## config.mk

```make
export PLATFORM = asap7
export DESIGN_NAME = pc_fetch_ctrl
export DESIGN_NICKNAME = d
export VERILOG_FILES = /design/src/rtl/pc_fetch_ctrl.sv
export SDC_FILE = /design/constraint.sdc
export NUM_CORES = 1
export LEC_CHECK = 0
export ABC_AREA = 1
export BUFFER_PORTS_ARGS = -buffer_cell BUFx3_ASAP7_75t_R
export CAP_MARGIN = 30
export CELL_PAD_IN_SITES_DETAIL_PLACEMENT = 1
export CELL_PAD_IN_SITES_GLOBAL_PLACEMENT = 2
export CORE_UTILIZATION = 33
export CORNER = BC
export CTS_BUF_LIST = BUFx4_ASAP7_75t_R
export CTS_CLUSTER_DIAMETER = 5
export CTS_CLUSTER_SIZE = 12
export DETAILED_ROUTE_END_ITERATION = 8
export PLACE_DENSITY_LB_ADDON = 0.1
export SYNTH_ARGS = -nofsm -noshare
export SYNTH_HDL_FRONTEND = slang
export SYNTH_SLANG_ARGS = --single-unit
```

## constraint.sdc

```tcl
# times in ps, capacitances in fF
create_clock -name Clk -period 265 [get_ports Clk]
set_input_delay 13.25 -clock Clk [delete_from_list [all_inputs] [get_ports Clk]]
set_output_delay 13.25 -clock Clk [all_outputs]
set_load 2 [all_outputs]
```

## src/rtl/pc_fetch_ctrl.sv

```systemverilog
// Fetch-stage program counter: sequential advance, prioritised redirects,
// redirect capture across stalls and memory back-pressure, and misaligned-target trap.
module pc_fetch_ctrl #(
    parameter logic [31:0] RESET_PC = 32'h0000_3000,
    parameter logic [31:0] EXC_PC   = 32'h0000_4180
) (
    input  logic        Clk,
    input  logic        Reset_N,
    input  logic        Stall_In,
    input  logic        Br_Taken_In,
    input  logic [31:0] Br_Target_In,
    input  logic        Jmp_In,
    input  logic [31:0] Jmp_Target_In,
    input  logic        Jr_In,
    input  logic [31:0] Jr_Target_In,
    input  logic        Fetch_Ready_In,
    output logic        Fetch_Valid_Out,
    output logic [31:0] Pc_Out,
    output logic [31:0] Pc4_Out,
    output logic        Adel_Out
);

    typedef enum logic [1:0] {
        S_RUN  = 2'd0,
        S_WAIT = 2'd1,
        S_PEND = 2'd2
    } state_t;

    state_t      r_state;
    state_t      w_state_nxt;
    logic [31:0] r_pc;
    logic [31:0] w_pc_nxt;
    logic [31:0] r_pend_tgt;
    logic [31:0] w_pend_nxt;
    logic        r_valid;
    logic        r_adel;
    logic        w_adel_nxt;

    logic        w_redir;
    logic [31:0] w_redir_tgt;
    logic        w_advance;
    logic [31:0] w_pc4;
    logic [31:0] w_apply_tgt;
    logic        w_apply_is_redir;

    function automatic logic [31:0] sel_target(
        input logic        jr,
        input logic        jmp,
        input logic [31:0] jr_tgt,
        input logic [31:0] jmp_tgt,
        input logic [31:0] br_tgt
    );
        if (jr)
            return jr_tgt;
        else if (jmp)
            return jmp_tgt;
        else
            return br_tgt;
    endfunction

    function automatic logic is_misaligned(input logic [1:0] low_bits);
        return |low_bits;
    endfunction

    assign w_redir     = Jr_In | Jmp_In | Br_Taken_In;
    assign w_redir_tgt = sel_target(Jr_In, Jmp_In, Jr_Target_In, Jmp_Target_In, Br_Target_In);
    assign w_advance   = r_valid & Fetch_Ready_In & ~Stall_In;
    assign w_pc4       = r_pc + 32'd4;

    always_comb begin
        w_state_nxt      = r_state;
        w_pc_nxt         = r_pc;
        w_pend_nxt       = r_pend_tgt;
        w_adel_nxt       = 1'b0;
        w_apply_tgt      = w_pc4;
        w_apply_is_redir = 1'b0;

        if (w_advance) begin
            w_state_nxt = S_RUN;
            // A live redirect always beats a captured one; the capture is stale by then.
            if (w_redir) begin
                w_apply_tgt      = w_redir_tgt;
                w_apply_is_redir = 1'b1;
            end else if (r_state == S_PEND) begin
                w_apply_tgt      = r_pend_tgt;
                w_apply_is_redir = 1'b1;
            end

            if (w_apply_is_redir && is_misaligned(w_apply_tgt[1:0])) begin
                w_pc_nxt   = EXC_PC;
                w_adel_nxt = 1'b1;
            end else begin
                w_pc_nxt = w_apply_tgt;
            end
        end else if (w_redir) begin
            w_state_nxt = S_PEND;
            w_pend_nxt  = w_redir_tgt;
        end else if (r_state == S_RUN && r_valid && !Fetch_Ready_In) begin
            w_state_nxt = S_WAIT;
        end
    end

    always_ff @(posedge Clk) begin
        if (!Reset_N) begin
            r_state    <= S_RUN;
            r_pc       <= RESET_PC;
            r_pend_tgt <= 32'd0;
            r_valid    <= 1'b0;
            r_adel     <= 1'b0;
        end else begin
            r_state    <= w_state_nxt;
            r_pc       <= w_pc_nxt;
            r_pend_tgt <= w_pend_nxt;
            r_valid    <= 1'b1;
            r_adel     <= w_adel_nxt;
        end
    end

    assign Fetch_Valid_Out = r_valid;
    assign Pc_Out          = r_pc;
    assign Pc4_Out         = w_pc4;
    assign Adel_Out        = r_adel;

endmodule

```

# Word level (Yosys, flattened, before mapping)
# Index checks and enable logic that the tools add are counted.
[totals]
reg_bits = 68
in_bits = 103
output_inout_bits = 66
word_cells = 39
[classes]
n_addsub = 1
eq_ne = 1
n_mux = 13
bitwise = 7
n_reduce_logical = 11
[ops]
columns = ["cell", "count"]
rows = [
  ["32-bit two-way mux", 6],
  ["32-bit by 3-bit adder with 32-bit output (second input constant)", 1],
  ["1-bit two-way mux", 5],
  ["2-bit two-way mux", 2],
  ["2-bit AND reduction", 2],
  ["2-bit OR reduction", 2],
  ["1-bit logical AND", 3],
  ["1-bit NOT", 3],
  ["3-bit OR reduction", 1],
  ["1-bit AND", 2],
  ["2-bit equality test (second input constant)", 1],
  ["2-bit logical NOT", 1],
  ["1-bit OR", 2],
  ["2-bit nonzero test", 1],
  ["1-bit logical NOT", 1],
]

# Depth between registers and ports, before layout
# Gate-level depths: netlist of run 1.
[logic_depth]
ltp_word = 7
depth_mapped = 10
depth_no_buf = 9

# Least setup slack after synthesis of run 1
# Ideal clock, no wire load.
[synth_path]
path_type = "flip-flop to flip-flop"
startpoint = "reg r_pc[2], in the netlist Pc_Out[2]"
endpoint = "reg r_pc[28], in the netlist Pc_Out[28]"
setup_time_ps = 14.7
arrival_ps = 202.9
required_time_ps = 250.3
slack_ps = 47.4
stages_incl_launch_ff = 9
period_less_slack_ps = 217.6
path_cell_list = "DFFHQNx1 -> NOR2x1 -> NAND2x2 -> NOR2x1 -> NAND2x1 -> NOR2x1 -> XOR2x2 -> AOI21x1 -> OAI21x1"
[synth_via]
elab_chain_cells = 5
[synth_lines]
columns = ["element", "line", "rtl"]
rows = [
  ["start, declared", "31", "logic [31:0] r_pc;"],
  ["start signal, assigned", "112", "r_pc <= w_pc_nxt;"],
  ["32-bit by 3-bit adder with 32-bit output", "68", "assign w_pc4 = r_pc + 32'd4;"],
  ["via Pc4_Out[28]", "19", "output logic [31:0] Pc4_Out,"],
  ["32-bit two-way mux", "84", "end else if (r_state == S_PEND) begin"],
  ["32-bit two-way mux", "81", "if (w_redir) begin"],
  ["32-bit two-way mux", "78", "if (w_advance) begin"],
  ["32-bit two-way mux", "89", "if (w_apply_is_redir && is_misaligned(w_apply_tgt[1:0])) begin"],
]
# The timed path passes the listed nets, and every way through them passes these cells. The select of a mux whose other input is x is not followed.
# A chain may end at the register's enable or synchronous reset.

# Final worst setup path of run 1
[layout_path]
startpoint = "reg r_pc[6], in the netlist Pc_Out[6]"
endpoint = "out Pc4_Out[28]"
[layout_via]
elab_chain_cells = 1
[layout_lines]
columns = ["element", "line"]
rows = [
  ["32-bit by 3-bit adder with 32-bit output", "68"],
  ["end, declared", "19"],
]
# No other way between the ends.

==> impl_summary.log, run 1 <==
INFO  metric num-nets-final = 1011
INFO  metric synth_simple_gate_area_share = 25.75%
INFO  metric dpl.cell_count = 956
INFO  metric antenna_cells = 0
INFO  metric run_status = finished clean
INFO  metric power-per-cell-area = 9954 nW/um^2
INFO  metric count_of_pins_on_the_block_boundary = 169
INFO  metric vias_per_cell = 6.493
INFO  metric hold_path_startpoint = Br_Target_In[10]
INFO  metric synthArstFlopShare = 0%
INFO  metric report.final.slew_viol_count = 0
INFO  metric worstPathMaxFanout = 5
INFO  metric synth.avg_cell_area = 0.1116 um^2
INFO  metric drc = 0
INFO  metric crit_path_start_kind = flip-flop
INFO  metric grt_use_total = 9.159%
INFO  metric critical_path_buf_inv_count = 1
INFO  metric synthMostInstantiatedCell = INVx1
INFO  metric core_region_area = 232.7 um^2
INFO  metric synth_cells = 707
INFO  metric globalRoute.totalOverflow = 0
INFO  metric total_net_switching_power = 0.3170 mW
INFO  metric post-route-worst-setup-slack = 13.40 ps
INFO  metric synth_top_area_cell = DFFHQNx1
INFO  metric first_pass_grt_wire_length = 3516 um
INFO  metric synth_fp_nets = 810
INFO  metric final_cells = 1025
INFO  metric final_period_minus_worst_setup_slack = 251.6 ps
INFO  metric crit_family = simple AND/OR/NAND/NOR gates
INFO  metric share_clk_of_total_power = 24.3%
INFO  metric synth_seq_area_share = 25.12%
INFO  metric drv_cap = 0
INFO  metric hold_viol_final = 0
INFO  metric effective_utilization_at_floorplan = 33.92%
INFO  metric rrSetupSlack = 41 ps
INFO  metric worstPathRequired = 252 ps
INFO  metric critical_path.max_stage_delay = 55 ps
INFO  metric cts.htree.levels = 3
INFO  metric half_perimeter_wire_length_after_placement = 1864 um
INFO  metric worst_r2r_path_depth = 7
INFO  metric detailedRoute.firstIterationViolations = 55
INFO  metric synth_area_leaders = DFFHQNx1 25%, NAND2x1 11%, OA21x2 10%
INFO  metric timing.critical_path.from = Pc_Out[6]$_SDFFE_PN0P_
INFO  metric hold_class = in2reg
INFO  metric cp_cell_sequence = NOR2x1, NAND2x1, NOR2x2, NAND2x1, NOR2x1, XOR2x2, BUFx3
INFO  metric wire_per_inst = 2.223 um
INFO  metric inserted_clock_buffers = 9
INFO  metric route.final.wire_length = 2279 um
INFO  metric worstPathArrival = 238 ps
INFO  metric synth-xor-area-share = 4.470%
INFO  metric worst_hold_path_cells = 5
INFO  metric setup_viol = 0
INFO  metric synth_comb_area_leader = compound AO/OA/AOI/OAI gates
INFO  metric post-route-cell-area = 99.73 um^2
INFO  metric rsz0062_at_grt = no
INFO  metric cp_endpoint_kind = output pin
INFO  metric synthAdderAreaFrac = 0%
INFO  metric dp_slack = 36.90 ps
INFO  metric dr.pass1.iters = 3
INFO  metric slew-limit-headroom = 55.89%
INFO  metric place.gp.congestion = 0.5645
INFO  metric placedInstanceArea = 94.29 um^2
INFO  metric period_share = 94.94%
INFO  metric total_number_of_vias = 6655
INFO  metric area_growth_syn_to_layout = 26.34%
INFO  metric timing.setup.tns = 0 ps
INFO  metric mappedNetlistArea = 78.94 um^2
INFO  metric tritoncts = built
INFO  metric numPortBuffers = 168
INFO  metric synth_top_cell_area_share = 25.12%
INFO  metric dominantRegCellSynth = DFFHQNx1
INFO  metric yosys_warnings = 1
INFO  metric drive_gt1_share = 45.78%
INFO  metric clock_path_buffers = 2
INFO  metric worst_skew_pair.late_latency = 47 ps
INFO  metric drtAntennaViolNets = 0
INFO  metric worst-path-stages = 7
INFO  metric die_height = 17.47 um
INFO  metric worst_max_slew_pin_slew = 141.2 ps
INFO  metric die_w = 17.47 um
INFO  metric synth-compound-area-share = 33.82%
INFO  metric fin_total_pwr = 0.9927 mW
INFO  metric maximum_number_of_pins_on_one_net_before_global_route_repair = 51
INFO  metric static-leakage-power = 63.76 nW
INFO  metric internal_power_contribution = 0.6756 mW
INFO  metric clock_pin_slew_worst_setup_and_hold_paths = 18 ps
INFO  metric std_cell_rows = 56
INFO  metric clk_root_buffer_cell = BUFx4
INFO  metric fmax = 3.975 GHz
INFO  metric clock-skew-final = 2.998 ps
INFO  metric combinational_group_share_of_total_power = 32.6%
INFO  metric power.share.switching = 31.93%
INFO  metric fp.dieArea = 305.1 um^2
INFO  metric first_global_vias = 6434
INFO  metric crit_slowest_cell = DFFHQNx1
INFO  metric clock_sink_total = 68
INFO  metric most_frequent_cells_after_synthesis = 104 x INVx1, 101 x NAND2x1, 80 x OA21x2
INFO  metric synth.distinct_cells = 30
INFO  metric sequentialPowerShare = 43.0%
INFO  metric source_of_the_worst_register_to_register_timing_path = Fetch_Valid_Out$_DFF_P_
INFO  metric postSynthRegisterBits = 68
INFO  metric crit_type = reg2out
INFO  metric vdd.ir_drop.worst = 2.622 mV
==> worst paths after layout <==
| path | to |
|---|---|
| worst max-delay path | Pc4_Out[28] |
| worst min-delay path | Pc_Out[10]$_SDFFE_PN0P_ |
| worst max register to register | Pc_Out[22]$_SDFFE_PN0P_ |
| worst min register to register | Pc_Out[4]$_SDFFE_PN0P_ |
==> state kept, by name, indices dropped and copies added, names as in the netlist <==
register	flops
r_pend_tgt	32
r_state	2
Adel_Out	1
Fetch_Valid_Out	1
Pc_Out	32
==> metrics by stage <==
stage / util [%] / hold WS (ps)
after floorplan: - / 4.052
after global placement: 40.52 / 18.16
after detailed placement: 40.52 / 18.55
after CTS: 42.72 / 0.3458
after global routing: 42.86 / 1.387
final: 42.86 / 2.608
==> power by group through the flow <==
stage / Clock, mW / Sequential (mW) / Combinational (mW)
after floorplan: 0 / 0.439 / 0.221
after global placement: 0 / 0.440 / 0.302
after detailed placement: 0 / 0.441 / 0.305
after CTS: 0.245 / 0.427 / 0.326
after global routing: 0.257 / 0.428 / 0.340
final: 0.242 / 0.427 / 0.324
==> what timing repair did <==
item | in CTS | in global routing
pin swaps | 0 | 1
cloned | 0 | 0
hold buffers | 50 | 0
endpoints found under the setup margin | 5 | 4
resized for setup | 2 | 1
setup buffers | 0 | 3
endpoints found under the hold margin | 38 | 0
==> area by class of cell <==
| cell class | instances | area (um^2) |
|---|---|---|
| Fill cell | 1653 | 133.0 |
| Multi-Input combinational cell | 486 | 50.67 |
| Sequential cell | 68 | 19.84 |
| Timing Repair Buffer | 232 | 19.57 |
| Inverter | 111 | 4.986 |
| Tap cell | 112 | 3.266 |
| Clock buffer | 10 | 1.021 |
| Clock inverter | 6 | 0.3791 |
==> placed cells by master, fill, tap and decap left out, types with 33 or more instances in the layout <==
cell        n
AO21x1     34
NAND2x1   101
OAI21x1    33
NOR2x1     58
OA21x2     80
BUFx2      50
AOI21x1    51
DFFHQNx1   67
INVx1     104
AND2x2     33
BUFx3     182
==> tightest hold or removal path, stage by stage <==
cell,delay [ps]
BUFx3,10
NAND2x1,8
AOI22x1,11
OAI21x1,11
OAI21x1,6
==> cells by family (layout without fill, tap and decap cells) <==
logic type	after synthesis	count (layout)
AO/OA/AOI/OAI	239	239
AND/OR/NAND/NOR	225	225
buffers and inverters	153	359
flip-flops	68	68
XOR/XNOR	22	22
==> per-layer routing <==
metal	wire [um]	vias up	global-route usage, %	part of all wire (%)
M7	0	-	0	0
M3	942	322	15.69	41
M5	78	0	2.504	3.4
M1	-	2666	-	-
M6	0	0	0	0
M4	196	78	3.387	8.6
M2	1062	3589	23.55	47
(Power assumes the default switching activity.)
==> inputs of run 2 (changes only) <==
--- a/config.mk
+++ b/config.mk
@@ -17,6 +17,7 @@
 export CTS_CLUSTER_SIZE = 12
 export DETAILED_ROUTE_END_ITERATION = 8
 export PLACE_DENSITY_LB_ADDON = 0.1
+export REMOVE_ABC_BUFFERS = 1
 export SYNTH_ARGS = -nofsm -noshare
 export SYNTH_HDL_FRONTEND = slang
 export SYNTH_SLANG_ARGS = --single-unit
==> impl_summary.log, run 2 (same netlist as run 1, synthesis figures left out) <==
INFO  metric run_status = finished clean
INFO  metric grt_use_total = 8.984%
INFO  metric crit_slowest_cell = DFFHQNx2
INFO  metric layout.filler_cells = 1663
INFO  metric worst_skew_pair.late_latency = 48 ps
INFO  metric worst_path_most_repeated_cell = NOR2x1
INFO  metric place.gp.congestion = 0.5431
INFO  metric fin_total_pwr = 0.9918 mW
INFO  metric power-per-cell-area = 9868 nW/um^2
INFO  metric timing.hold.ws = 2.465 ps
INFO  metric area_growth_syn_to_layout = 27.32%
INFO  metric drive_gt1_share = 46.47%
INFO  metric inserted_clock_buffers = 9
INFO  metric detailedRoute.firstIterationViolations = 68
INFO  metric worstPathMaxFanout = 5
INFO  metric die_height = 17.47 um
INFO  metric std_cell_rows = 56
INFO  metric vias_per_cell = 6.450
INFO  metric static-leakage-power = 64.42 nW
INFO  metric count_of_pins_on_the_block_boundary = 169
INFO  metric antenna_cells = 0
INFO  metric clock_path_buffers = 2
INFO  metric dr.pass1.iters = 4
INFO  metric route.final.wire_length = 2223 um
INFO  metric clock-skew-final = 3.613 ps
INFO  metric report.final.slew_viol_count = 0
INFO  metric worstPathArrival = 238 ps
INFO  metric critical_path.max_stage_delay = 53 ps
INFO  metric fmax = 3.980 GHz
INFO  metric crit_path_start_kind = flip-flop
INFO  metric die_w = 17.47 um
INFO  metric first_pass_grt_wire_length = 3475 um
INFO  metric post-route-worst-setup-slack = 13.76 ps
INFO  metric period_share = 94.81%
INFO  metric hold_class = in2reg
INFO  metric maximum_number_of_pins_on_one_net_before_global_route_repair = 38
INFO  metric first_global_vias = 6908
INFO  metric clk_root_buffer_cell = BUFx4
INFO  metric cp_cell_sequence = NOR2x2, NAND2x2, NOR2x1, NAND2x1, NOR2x1, XOR2x2, BUFx3
INFO  metric timing.setup.tns = 0 ps
INFO  metric numPortBuffers = 168
INFO  metric fp.dieArea = 305.1 um^2
INFO  metric crit_type = reg2out
INFO  metric vdd.ir_drop.worst = 3.046 mV
INFO  metric dpl.cell_count = 961
INFO  metric critical_path_buf_inv_count = 1
INFO  metric mostFrequentLayoutCell = BUFx3
INFO  metric core_region_area = 232.7 um^2
INFO  metric wire_per_inst = 2.152 um
INFO  metric total_number_of_vias = 6663
INFO  metric tritoncts = built
INFO  metric hold_viol_final = 0
INFO  metric dp_slack = 32.73 ps
INFO  metric worstPathRequired = 252 ps
INFO  metric worst_max_slew_pin_slew = 165.4 ps
INFO  metric half_perimeter_wire_length_after_placement = 1769 um
INFO  metric cts.htree.levels = 3
INFO  metric rsz0062_at_grt = no
INFO  metric clock_pin_slew_worst_setup_and_hold_paths = 18 ps
INFO  metric final_cells = 1033
INFO  metric setup_viol = 0
INFO  metric cp_endpoint_kind = output pin
INFO  metric layout.cells.most_common_list = 184 x BUFx3, 104 x INVx1, 101 x NAND2x1
INFO  metric globalRoute.totalOverflow = 0
INFO  metric drtAntennaViolNets = 0
INFO  metric final_period_minus_worst_setup_slack = 251.2 ps
INFO  metric effective_utilization_at_floorplan = 33.92%
INFO  metric crit_family = simple AND/OR/NAND/NOR gates
INFO  metric clock_sink_total = 68
INFO  metric drv_cap = 0
INFO  metric slew-limit-headroom = 48.32%
INFO  metric drc = 0
INFO  metric num-nets-final = 1020
-- run 2: cell types whose count changed in the layout (fill, tap and decap cells not counted) --
cell,previous run,this run
BUFx2,50,55
BUFx3,182,184
BUFx4,10,9
BUFx6f,0,2
DFFHQNx1,67,65
DFFHQNx2,1,3
INVx2,10,9
INVx3,2,3
-- run 2: power by group --
group	switching, mW	internal, mW
logic	0.158	0.168
registers	0.0133	0.414
clock network	0.148	0.0900
-- run 2: through the flow --
| step | instance area (um^2) | util (%) |
|---|---|---|
| floorplan | 75.36 | - |
| global placement | 94.84 | 40.76 |
| detailed placement | 94.84 | 40.76 |
| CTS | 100.3 | 43.10 |
| global route | 100.5 | 43.19 |
| finish | 100.5 | 43.19 |
-- run 2: tightest hold or removal path, delay by kind of cell --
kind            cells  cell delay [ps]
buf+inv             2               15
compound gates      2               35
-- run 2: layout make-up --
class	count	area, um^2	share of cell area, %
clock buffers	9	0.9185	0.9140
clock inverters	6	0.3937	0.3917
inverters	111	4.986	4.962
multi-input cells	486	50.67	50.41
flip-flops and latches	68	19.87	19.77
well taps	112	3.266	3.250
repair buffers	241	20.40	20.30
-- run 2: path summary, 6_finish.rpt --
check / slack [ps] / start / cells past startpoint / end
hold / removal: 2 / Jr_Target_In[0] / 4 / r_pend_tgt[0]$_SDFFE_PN0P_
hold reg to reg: 44 / Pc_Out[4]$_SDFFE_PN0P_ / 1 / Pc_Out[4]$_SDFFE_PN0P_
setup / recovery: 14 / Pc_Out[3]$_SDFFE_PN0P_ / 7 / Pc4_Out[31]
setup reg to reg: 33 / Fetch_Valid_Out$_DFF_P_ / 7 / Pc_Out[23]$_SDFFE_PN0P_
-- run 2: repair_timing --
item,CTS,global route
endpoints found under the hold margin,40,0
pin swaps,1,0
resized for setup,3,2
endpoints found under the setup margin,5,1
setup buffers,0,2
hold buffers,55,0
-- run 2: per-layer routing --
| metal | wire length, um | vias to the layer above | GRT usage, % |
|---|---|---|---|
| M7 | 0 | - | 0 |
| M6 | 0 | 0 | 0 |
| M5 | 84 | 0 | 2.211 |
| M4 | 127 | 100 | 2.768 |
| M3 | 1113 | 276 | 19.22 |
| M2 | 898 | 3604 | 19.27 |
| M1 | - | 2683 | - |
==> inputs of run 3 (changes only) <==
--- a/config.mk
+++ b/config.mk
@@ -10,7 +10,7 @@
 export CAP_MARGIN = 30
 export CELL_PAD_IN_SITES_DETAIL_PLACEMENT = 1
 export CELL_PAD_IN_SITES_GLOBAL_PLACEMENT = 2
-export CORE_UTILIZATION = 33
+export CORE_UTILIZATION = 36
 export CORNER = BC
 export CTS_BUF_LIST = BUFx4_ASAP7_75t_R
 export CTS_CLUSTER_DIAMETER = 5
==> constraint.sdc (replaced) <==
# times in ps, capacitances in fF
create_clock -name Clk -period 301 [get_ports Clk]
set_input_delay 15.05 -clock Clk [delete_from_list [all_inputs] [get_ports Clk]]
set_output_delay 15.05 -clock Clk [all_outputs]
set_load 2 [all_outputs]
==> impl_summary.log, run 3 (same netlist as run 1, synthesis figures left out) <==
INFO  metric inserted_clock_buffers = 9
INFO  metric worst_skew_pair.late_latency = 48 ps
INFO  metric hold_viol_final = 0
INFO  metric num-nets-final = 1010
INFO  metric half_perimeter_wire_length_after_placement = 1737 um
INFO  metric wire_per_inst = 2.196 um
INFO  metric rsz0062_at_grt = no
INFO  metric count_of_pins_on_the_block_boundary = 169
INFO  metric antenna_cells = 0
INFO  metric hold_class = in2reg
INFO  metric first_global_vias = 7029
INFO  metric vias_per_cell = 6.504
INFO  metric crit_family = simple AND/OR/NAND/NOR gates
INFO  metric static-leakage-power = 63.57 nW
INFO  metric route.final.wire_length = 2240 um
INFO  metric place.gp.congestion = 0.5312
INFO  metric total_number_of_vias = 6634
INFO  metric worst_hold_path_cells = 3
INFO  metric clk_root_buffer_cell = BUFx4
INFO  metric internal_power_contribution = 0.5936 mW
INFO  metric first_pass_grt_wire_length = 3502 um
INFO  metric crit_path_start_kind = flip-flop
INFO  metric cp_cell_sequence = NOR2x1, NAND2x2, NOR2x1, NAND2x1, NOR2x1, XOR2x2, BUFx3
INFO  metric clock_sink_total = 68
INFO  metric globalRoute.totalOverflow = 0
INFO  metric crit_type = reg2out
INFO  metric fp.dieArea = 282.5 um^2
INFO  metric numPortBuffers = 168
INFO  metric worst_path_most_repeated_cell = NOR2x1
INFO  metric clock-skew-final = 3.271 ps
INFO  metric area_growth_syn_to_layout = 26.10%
INFO  metric slew-limit-headroom = 42.23%
INFO  metric setup_viol = 0
INFO  metric total_net_switching_power = 0.2944 mW
INFO  metric power.share.switching = 33.15%
INFO  metric worstPathMaxFanout = 6
INFO  metric dp_slack = 18.01 ps
INFO  metric core_region_area = 214.9 um^2
INFO  metric maximum_number_of_pins_on_one_net_before_global_route_repair = 41
INFO  metric drc = 0
INFO  metric report.final.slew_viol_count = 0
INFO  metric cp_endpoint_kind = output pin
INFO  metric std_cell_rows = 54
INFO  metric final_period_minus_worst_setup_slack = 280.5 ps
INFO  metric grt_use_total = 9.735%
INFO  metric crit_slowest_cell = DFFHQNx1
INFO  metric cts.htree.levels = 3
INFO  metric mostFrequentLayoutCell = BUFx3
INFO  metric dr.pass1.iters = 3
INFO  metric vdd.ir_drop.worst = 2.454 mV
INFO  metric critical_path_buf_inv_count = 1
INFO  metric period_share = 93.18%
INFO  metric share_clk_of_total_power = 25.4%
INFO  metric clock_pin_slew_worst_setup_and_hold_paths = 19 ps
INFO  metric drive_gt1_share = 45.39%
INFO  metric critical_path.max_stage_delay = 56 ps
INFO  metric worstPathArrival = 265 ps
INFO  metric combinational_group_share_of_total_power = 32.3%
INFO  metric worst_r2r_path_depth = 7
INFO  metric clock_path_buffers = 2
INFO  metric worst-path-stages = 7
INFO  metric postCtsSetupRepairBufs = 0
INFO  metric drv_cap = 0
INFO  metric timing.setup.tns = 0 ps
INFO  metric die_w = 16.81 um
INFO  metric worstPathRequired = 286 ps
INFO  metric run_status = finished clean
INFO  metric post-route-worst-setup-slack = 20.52 ps
INFO  metric effective_utilization_at_floorplan = 36.73%
INFO  metric sequentialPowerShare = 42.3%
INFO  metric timing.hold.ws = 3.416 ps
INFO  metric power-per-cell-area = 8922 nW/um^2
INFO  metric tritoncts = built
INFO  metric fmax = 3.565 GHz
INFO  metric worst_max_slew_pin_slew = 184.9 ps
INFO  metric layout.cells.most_common_list = 178 x BUFx3, 104 x INVx1, 101 x NAND2x1
INFO  metric detailedRoute.firstIterationViolations = 55
INFO  metric drtAntennaViolNets = 0
INFO  metric die_height = 16.81 um
[run 3: worst paths after layout]
check | startpoint | endpoint | slack (ps)
worst max-delay path | Pc_Out[2]$_SDFFE_PN0P_ | Pc4_Out[28] | 21
worst min-delay path | Jr_Target_In[13] | r_pend_tgt[13]$_SDFFE_PN0P_ | 3
worst max register to register | Fetch_Valid_Out$_DFF_P_ | Pc_Out[22]$_SDFFE_PN0P_ | 64
worst min register to register | Pc_Out[4]$_SDFFE_PN0P_ | Pc_Out[4]$_SDFFE_PN0P_ | 44
[run 3: cell type report]
| cell class | instances | area [um^2] |
|---|---|---|
| tap | 108 | 3.149 |
| timing repair buffer | 231 | 19.58 |
| inverter | 111 | 4.986 |
| sequential | 68 | 19.83 |
| clock inverter | 7 | 0.5249 |
| fill | 1587 | 115.4 |
| multi-input combinational | 486 | 50.55 |
| clock buffer | 9 | 0.9185 |
[run 3: timing repair]
item	in CTS	in global routing
gates resized for setup	0	0
endpoints found under the hold margin	36	0
hold buffers	51	0
[run 3: power groups by stage]
stage               registers (mW)  clock network (mW)  logic [mW]
detailed placement           0.388                   0       0.269
global route                 0.376               0.238       0.300
finish                       0.375               0.226       0.287
floorplan                    0.386                   0       0.175
global placement             0.388                   0       0.266
CTS                          0.376               0.227       0.288
[run 3: routing by layer]
layer	wire length, um	GRT usage [%]
M2	908	21.35
M5	78	2.449
M3	1119	20.48
M7	0	0
M6	0	0
M4	134	2.767
[run 3: stage by stage]
step                      area, um^2  std cells  utilization (%)  power (mW)
final                          99.54       1020            46.31      0.8881
after global routing           99.54       1020            46.31      0.9143
after CTS                      99.54       1020            46.31      0.8909
after detailed placement       94.38        953            43.91      0.6566
after global placement         94.38        953            43.91      0.6532
after floorplan                75.36        665                -      0.5612
[run 3: tightest hold or removal path: cells and delay by family]
family          cells  cell delay, ps
buf+inv             1              10
compound gates      2              39
